$ cat config.mk
export PLATFORM = asap7
export DESIGN_NAME = branch_predictor_flat
export DESIGN_NICKNAME = d
export VERILOG_FILES = /design/src/rtl/branch_predictor_pkg.sv /design/src/rtl/branch_predictor_if.sv /design/src/rtl/branch_predictor_sat_counter2.sv /design/src/rtl/branch_predictor.sv /design/src/flat_wrapper.sv
export SDC_FILE = /design/constraint.sdc
export NUM_CORES = 2
export LEC_CHECK = 0
export BUFFER_PORTS_ARGS = -buffer_cell BUFx2_ASAP7_75t_R
export CORE_MARGIN = 0.5
export CORE_UTILIZATION = 50
export CORNER = TC
export CTS_CLUSTER_DIAMETER = 5
export CTS_CLUSTER_SIZE = 10
export DETAILED_ROUTE_END_ITERATION = 8
export PLACE_DENSITY = 0.68
export SLEW_MARGIN = 20
export SYNTH_ARGS = -nofsm -noshare
export SYNTH_HDL_FRONTEND = slang
export SYNTH_HIERARCHICAL = 1
export SYNTH_MINIMUM_KEEP_SIZE = 0
export SYNTH_SLANG_ARGS = --single-unit
$ cat constraint.sdc
# times in ps, capacitances in fF
create_clock -name clk -period 4960 [get_ports clk]
set_input_delay 992 -clock clk [delete_from_list [all_inputs] [get_ports clk]]
set_output_delay 992 -clock clk [all_outputs]
set_load 5 [all_outputs]
$ cat src/rtl/branch_predictor_pkg.sv
// branch_pred_pkg: definitions shared by the branch predictor and its
// counter sub-module.
//   ctr_t       2-bit saturating branch-direction counter
//   CTR_*       counter states, strong-not-taken .. strong-taken
//   CTR_RESET   counter value every entry holds after reset
//   CTR_ALLOC   counter value a newly allocated entry starts with
package branch_pred_pkg;

  typedef logic [1:0] ctr_t;

  localparam ctr_t CTR_SNT = 2'b00;
  localparam ctr_t CTR_WNT = 2'b01;
  localparam ctr_t CTR_WT  = 2'b10;
  localparam ctr_t CTR_ST  = 2'b11;

  localparam ctr_t CTR_RESET = CTR_WNT;
  localparam ctr_t CTR_ALLOC = CTR_WT;

endpackage

$ cat src/rtl/branch_predictor_if.sv
// branch_predictor_if: groups the fetch-side lookup signals and the
// EX-side update signals of the branch predictor.
//   pc             fetch PC to predict for
//   branch_taken   prediction: take the branch at pc
//   branch_target  predicted next PC
//   predict_hit    pc hit a valid BTB entry
//   update_valid   a conditional branch resolved this cycle
//   update_pc      PC of the resolved branch
//   update_taken   actual outcome
//   update_target  actual target
// master: the fetch/EX side driving lookups and updates.
// slave:  the predictor.
interface branch_predictor_if;

  logic [31:0] pc;
  logic        branch_taken;
  logic [31:0] branch_target;
  logic        predict_hit;
  logic        update_valid;
  logic [31:0] update_pc;
  logic        update_taken;
  logic [31:0] update_target;

  modport master (
    output pc,
    output update_valid,
    output update_pc,
    output update_taken,
    output update_target,
    input  branch_taken,
    input  branch_target,
    input  predict_hit
  );

  modport slave (
    input  pc,
    input  update_valid,
    input  update_pc,
    input  update_taken,
    input  update_target,
    output branch_taken,
    output branch_target,
    output predict_hit
  );

endinterface

$ cat src/rtl/branch_predictor_sat_counter2.sv
// sat_counter2: next-state logic of a 2-bit saturating direction counter.
//   ctr       current counter value
//   taken     resolved branch outcome
//   ctr_next  counter moved one step toward taken (increment) or
//             not-taken (decrement), holding at 11 and 00
module sat_counter2
  import branch_pred_pkg::*;
(
  input  ctr_t ctr,
  input  logic taken,
  output ctr_t ctr_next
);

  function automatic ctr_t sat_step(input ctr_t c, input logic up);
    ctr_t r;
    r = c;
    if (up) begin
      if (c != CTR_ST) r = c + 2'd1;
    end else begin
      if (c != CTR_SNT) r = c - 2'd1;
    end
    return r;
  endfunction

  assign ctr_next = sat_step(ctr, taken);

endmodule

$ cat src/rtl/branch_predictor.sv
// branch_predictor: fetch-stage dynamic branch predictor. A direct-mapped
// BTB of ENTRIES entries (valid, tag, target, 2-bit counter) is looked up
// combinationally with the fetch PC; resolved branches write back through
// the update port on the rising clock edge.
//   clk    clock; all state updates on its rising edge
//   reset  asynchronous active-high reset; clears every entry
//   bp     branch_predictor_if slave: lookup (pc -> branch_taken,
//          branch_target, predict_hit) and update (update_*) signals
module branch_predictor
  import branch_pred_pkg::*;
#(
  parameter  int ENTRIES = 16,
  localparam int IDX_W   = $clog2(ENTRIES)
) (
  input logic               clk,
  input logic               reset,
  branch_predictor_if.slave bp
);

  localparam int TAG_W = 30 - IDX_W;

  // Flop storage: reset must clear every entry and the read is combinational.
  logic [ENTRIES-1:0] valid_q;
  logic [TAG_W-1:0]   tag_q    [ENTRIES];
  logic [31:0]        target_q [ENTRIES];
  ctr_t               ctr_q    [ENTRIES];

  logic [IDX_W-1:0] rd_idx;
  logic [TAG_W-1:0] rd_tag;
  logic             rd_hit;
  logic             rd_taken;

  logic [IDX_W-1:0] wr_idx;
  logic [TAG_W-1:0] wr_tag;
  logic             wr_hit;
  ctr_t             ctr_upd;

  // Byte offset within the instruction word plays no part in the lookup.
  logic unused_pc_bits;
  assign unused_pc_bits = ^{bp.pc[1:0], bp.update_pc[1:0]};

  // Lookup: index decode, tag compare, target mux.
  assign rd_idx   = bp.pc[IDX_W+1:2];
  assign rd_tag   = bp.pc[31:IDX_W+2];
  assign rd_hit   = valid_q[rd_idx] && (tag_q[rd_idx] == rd_tag);
  assign rd_taken = rd_hit && ctr_q[rd_idx][1];

  assign bp.predict_hit   = rd_hit;
  assign bp.branch_taken  = rd_taken;
  assign bp.branch_target = rd_taken ? target_q[rd_idx] : (bp.pc + 32'd4);

  // Update side: the entry addressed by update_pc.
  assign wr_idx = bp.update_pc[IDX_W+1:2];
  assign wr_tag = bp.update_pc[31:IDX_W+2];
  assign wr_hit = valid_q[wr_idx] && (tag_q[wr_idx] == wr_tag);

  sat_counter2 u_sat_counter2 (
    .ctr      (ctr_q[wr_idx]),
    .taken    (bp.update_taken),
    .ctr_next (ctr_upd)
  );

  // Reads see the pre-update contents in the update cycle; no bypass.
  always_ff @(posedge clk or posedge reset) begin
    if (reset) begin
      valid_q <= '0;
      for (int i = 0; i < ENTRIES; i++) begin
        tag_q[i]    <= '0;
        target_q[i] <= '0;
        ctr_q[i]    <= CTR_RESET;
      end
    end else if (bp.update_valid) begin
      if (wr_hit) begin
        ctr_q[wr_idx] <= ctr_upd;
        if (bp.update_taken) target_q[wr_idx] <= bp.update_target;
      end else if (bp.update_taken) begin
        // Allocate, overwriting whatever occupied this index.
        valid_q[wr_idx]  <= 1'b1;
        tag_q[wr_idx]    <= wr_tag;
        target_q[wr_idx] <= bp.update_target;
        ctr_q[wr_idx]    <= CTR_ALLOC;
      end
    end
  end

endmodule

$ cat src/flat_wrapper.sv
// flat-port wrapper written by rule: the top's interface ports become plain ports
module branch_predictor_flat import branch_pred_pkg::*;
#(
  parameter  int ENTRIES = 16,
  localparam int IDX_W   = $clog2(ENTRIES)
)
  (clk, reset, bp_pc, bp_update_valid, bp_update_pc, bp_update_taken, bp_update_target, bp_branch_taken, bp_branch_target, bp_predict_hit);
  branch_predictor_if bp_i ();
  input logic clk;
  input logic reset;
  input wire logic [$bits(bp_i.pc)-1:0] bp_pc;
  input wire logic [$bits(bp_i.update_valid)-1:0] bp_update_valid;
  input wire logic [$bits(bp_i.update_pc)-1:0] bp_update_pc;
  input wire logic [$bits(bp_i.update_taken)-1:0] bp_update_taken;
  input wire logic [$bits(bp_i.update_target)-1:0] bp_update_target;
  output wire logic [$bits(bp_i.branch_taken)-1:0] bp_branch_taken;
  output wire logic [$bits(bp_i.branch_target)-1:0] bp_branch_target;
  output wire logic [$bits(bp_i.predict_hit)-1:0] bp_predict_hit;
  assign bp_i.pc = bp_pc;
  assign bp_i.update_valid = bp_update_valid;
  assign bp_i.update_pc = bp_update_pc;
  assign bp_i.update_taken = bp_update_taken;
  assign bp_i.update_target = bp_update_target;
  assign bp_branch_taken = bp_i.branch_taken;
  assign bp_branch_target = bp_i.branch_target;
  assign bp_predict_hit = bp_i.predict_hit;
  branch_predictor #(.ENTRIES(ENTRIES)) u_core (.clk(clk), .reset(reset), .bp(bp_i));
endmodule
==> results_tabular.tex <==
\begin{tabular}{lr}
\hline
Metric & Value \\
\hline
\multicolumn{2}{l}{\textbf{Flow run}} \\
\quad Max capacitance violation total & 0 \\
\multicolumn{2}{l}{\textbf{STA}} \\
\quad Remaining max-slew budget at the tightest pin & 8.01\% \\
\quad Tcrit/Tclk final & 56.3\% \\
\quad Achievable frequency & 358 MHz \\
\quad RSZ-0062 raised after global routing & false \\
\quad Slew of the pin with the lowest slew margin & 294 ps \\
\quad Number of slew-limit violations in the final report & 0 \\
\quad Setup TNS Final & 0 ps \\
\quad Final hold violation count & 0 \\
\quad Final number of setup-violating endpoints & 0 \\
\quad Worst Skew & 14.7 ps \\
\quad Final critical path time including I/O delays and setup & 2793 ps \\
\multicolumn{2}{l}{\textbf{Setup path}} \\
\quad Arrival @ worst endpoint & 1801 ps \\
\quad Required arrival time at the worst endpoint & 3968 ps \\
\quad Most Frequent Cell on Critical Path & OR5x1\_ASAP7\_75t\_R \\
\quad Slowest CP cell & BUFx6f\_ASAP7\_75t\_R \\
\quad Cell Chain, Critical Path & BUFx8, INVx6, BUFx6f, OA211x2, OR3x1, AND4x1, OR4x1, OR5x1, OR5x1, OR5x1, BUFx3, OR3x1, OA21x2, BUFx2 \\
\quad Max incr delay on CP & 77 ps \\
\quad Combined buffer and inverter count along the critical path & 5 \\
\quad Worst setup path class & primary input to primary output \\
\quad Largest fanout on the critical path & 83 \\
\quad Critical Path Source Type & primary input \\
\quad Category of the worst setup path capture point & primary output \\
\quad Cell family with most CP delay & simple AND/OR/NAND/NOR gates \\
\multicolumn{2}{l}{\textbf{Layout}} \\
\quad Ant diodes & 0 \\
\quad Total number of nets in the final design & 7466 \\
\quad Most used cells in the layout excluding fill and tap cells & 976 x DFFASRHQNx1\_ASAP7\_75t\_R, 976 x TIEHIx1\_ASAP7\_75t\_R, 921 x OA21x2\_ASAP7\_75t\_R \\
\quad Layout fillers & 9144 \\
\quad Signed area change from the synthesized netlist to the final layout & 11.0\% \\
\quad Share of cells above drive strength 1 & 34.0\% \\
\multicolumn{2}{l}{\textbf{Floorplanning}} \\
\quad Initial Util & 50.2\% \\
\quad Floorplan die area & 1850 um\^{}2 \\
\quad Site row count & 155 \\
\quad Core Region & 1760 um\^{}2 \\
\quad Horizontal extent of the die & 43.0 um \\
\quad Number of top-level design ports & 134 \\
\quad Die height & 43.0 um \\
\multicolumn{2}{l}{\textbf{Synthesis}} \\
\quad Yosys warning count & 34 \\
\quad Area share of and/or/nand/nor cells after synthesis & 19.9\% \\
\quad Number of unique standard cell types used by synthesis & 45 \\
\quad Leading post-synthesis cells by cell area & DFFASRHQNx1\_ASAP7\_75t\_R 42\%, OA21x2\_ASAP7\_75t\_R 11\%, NAND2x1\_ASAP7\_75t\_R 8.5\% \\
\quad Register bit total from synthesis & 976 \\
\quad Post-synthesis sequential area ratio & 41.9\% \\
\quad Combinational family with the most area after synthesis & compound AO/OA/AOI/OAI gates \\
\quad Synthesized-area fraction occupied by xor and xnor cells & 1.00\% \\
\quad Area leader, netlist & DFFASRHQNx1\_ASAP7\_75t\_R \\
\quad Share of the synthesized area in compound gates (AO/OA/AOI/OAI) & 28.5\% \\
\quad Post-synthesis instance area & 882 um\^{}2 \\
\quad Mean area per synthesized cell & 0.133 um\^{}2 \\
\quad Adder-cell share of the synthesized area & 0.0297\% \\
\quad Share of Yosys cell area claimed by the top area cell type & 41.9\% \\
\quad Gate count of the mapped netlist & 6622 \\
\multicolumn{2}{l}{\textbf{Placement}} \\
\quad Number of input and output port buffers inserted & 131 \\
\quad Estimated wirelength of the detail-placed design & 15000 um \\
\quad Weighted congestion at the end of routability-driven global placement & 0.617 \\
\multicolumn{2}{l}{\textbf{Power}} \\
\quad Static Leak & 724 nW \\
\quad Cell area power density & 944 nW/um\^{}2 \\
\quad Total Power Consumption & 0.925 mW \\
\quad Max rail drop VDD & 0.430 mV \\
\multicolumn{2}{l}{\textbf{Global route}} \\
\quad Vias in the first global route & 59000 \\
\quad Wire length of the first global-routing pass & 38000 um \\
\quad GRT Resource Usage Total & 17.0\% \\
\quad Maximum number of pins on one net before global-route repair & 157 \\
\quad Overflow left after global routing & 0 \\
\multicolumn{2}{l}{\textbf{Drt}} \\
\quad Antenna Nets Post-Route & 0 \\
\quad DR vias & 69700 \\
\quad Average via count per standard cell & 8.85 \\
\quad Initial detailed-routing violation count & 2027 \\
\quad Average detailed-routed wire length per instance & 3.42 um \\
\quad Detailed-route DRC error count & 0 \\
\quad First-pass DRT Iterations & 5 \\
\quad Total wire length & 26900 um \\
\multicolumn{2}{l}{\textbf{Clock network}} \\
\quad Buffer count from post-CTS setup fixing & 0 \\
\quad Bufs on Longest Clock Path & 3 \\
\quad Quantity of hold-fixing buffers added after cts & 0 \\
\quad TritonCTS clock tree & built \\
\quad Clock buffer count from CTS & 158 \\
\quad CTS clk-pin slew, worst paths & 10 ps \\
\quad Clock H-tree levels & 4 \\
\quad CTS resizes & 0 \\
\quad CTS Root Cell & BUFx8\_ASAP7\_75t\_R \\
\quad Clk sinks & 976 \\
\quad Insertion delay of the later-clocked pin in the worst-skew pair & 126 ps \\
\multicolumn{2}{l}{\textbf{Status}} \\
\quad Outcome & finished, final reports clean \\
\multicolumn{2}{l}{\textbf{Min path}} \\
\quad Hold Crit Class & flip-flop to flip-flop \\
\hline
\end{tabular}
## state kept, by name, indices dropped and copies added, names as in the netlist
register / cells
u_core/target_q: 512
u_core/tag_q: 416
u_core/ctr_q: 32
u_core/valid_q: 16
## cell type report
type	count	area (um^2)	share of cell area [%]
Timing Repair Buffer	238	24.8	2.53
Multi-Input combinational cell	4405	436	44.5
Inverter	611	27.0	2.76
Clock inverter	58	5.54	0.566
Tie cell	976	42.7	4.36
Sequential cell	976	370	37.8
Tap cell	388	11.3	1.15
Clock buffer	224	62.3	6.36
## cell usage after synthesis, drive strengths merged
cell,n
AND2,162
AND3,205
AND4,44
AND5,7
AO21,622
AO211,3
AO22,40
AO221,9
AO222,1
AO31,1
AO32,24
AO33,2
AOI21,134
AOI211,13
AOI22,9
AOI221,3
BUF,629
DFFASRHQN,976
INV,611
MAJ,2
NAND2,868
NAND3,11
NOR2,90
NOR3,8
OA21,921
OA211,539
OA22,1
OA222,2
OA31,12
OA33,5
OAI21,43
OAI22,4
OR2,293
OR3,214
OR4,48
OR5,10
TIEHI,1
XNOR2,38
XOR2,17
## through the flow
stage	setup slack, ps	instances	instance area (um^2)	util, %	hold WS [ps]
2_1_floorplan	247	7597	925	-	55.1
3_3_place_gp	2217	7581	907	51.6	58.1
3_5_place_dp	2219	7581	907	51.6	58.2
4_1_cts	2222	7863	975	55.5	58.1
5_1_grt	2161	7876	980	55.8	59.1
6_report	2167	7876	980	55.8	58.7
## worst reg2reg max path, stage delays in order (launching register included)
cell	delay, ps
DFFASRHQNx1_ASAP7_75t_R	71
NAND2x1_ASAP7_75t_R	20
OA211x2_ASAP7_75t_R	32
NOR2x1_ASAP7_75t_R	26
AO32x1_ASAP7_75t_R	45
OR5x1_ASAP7_75t_R	48
OA21x2_ASAP7_75t_R	26
OR5x1_ASAP7_75t_R	43
OR5x1_ASAP7_75t_R	49
BUFx10_ASAP7_75t_R	56
BUFx6f_ASAP7_75t_R	142
NAND2x2_ASAP7_75t_R	141
OA21x2_ASAP7_75t_R	73
## where the power goes
| part | switching (mW) | internal (mW) | total [mW] |
|---|---|---|---|
| registers | 0.0331 | 0.278 | 0.311 |
| clock network | 0.129 | 0.268 | 0.397 |
| logic | 0.0990 | 0.118 | 0.217 |
| total | 0.261 | 0.663 | 0.925 |
## metal layers
metal | wire length, um | up-vias | GRT usage [%]
M3 | 13200 | 6557 | 34.9
M2 | 8280 | 39400 | 39.0
M4 | 4490 | 648 | 5.80
M5 | 937 | 20 | 3.92
M7 | 0 | - | 0
M6 | 19 | 0 | 0
M1 | - | 23000 | -
## final timing paths
kind,startpoint,slack [ps],depth (start not counted),endpoint
hold / removal,u_core/ctr_q[31],59,1,u_core/ctr_q[31]
setup / recovery,bp_pc[2],2167,14,bp_branch_target[7]
min in group asynchronous,reset,897,2,u_core/tag_q[20]
setup reg to reg,u_core/tag_q[220],4160,12,u_core/tag_q[285]
max in group asynchronous,reset,3588,8,u_core/target_q[442]
hold reg to reg,u_core/ctr_q[31],59,1,u_core/ctr_q[31]
## kinds of logic after synthesis
kind of cell               count (synthesis)
DFF                                      976
buffers and inverters                   1240
and+or+nand+nor                         1960
adders and majority gates                  2
xor gates and xnor gates                  55
AOI/OAI and AO/OA                       2388
other                                      1
(Power assumes the default switching activity.)
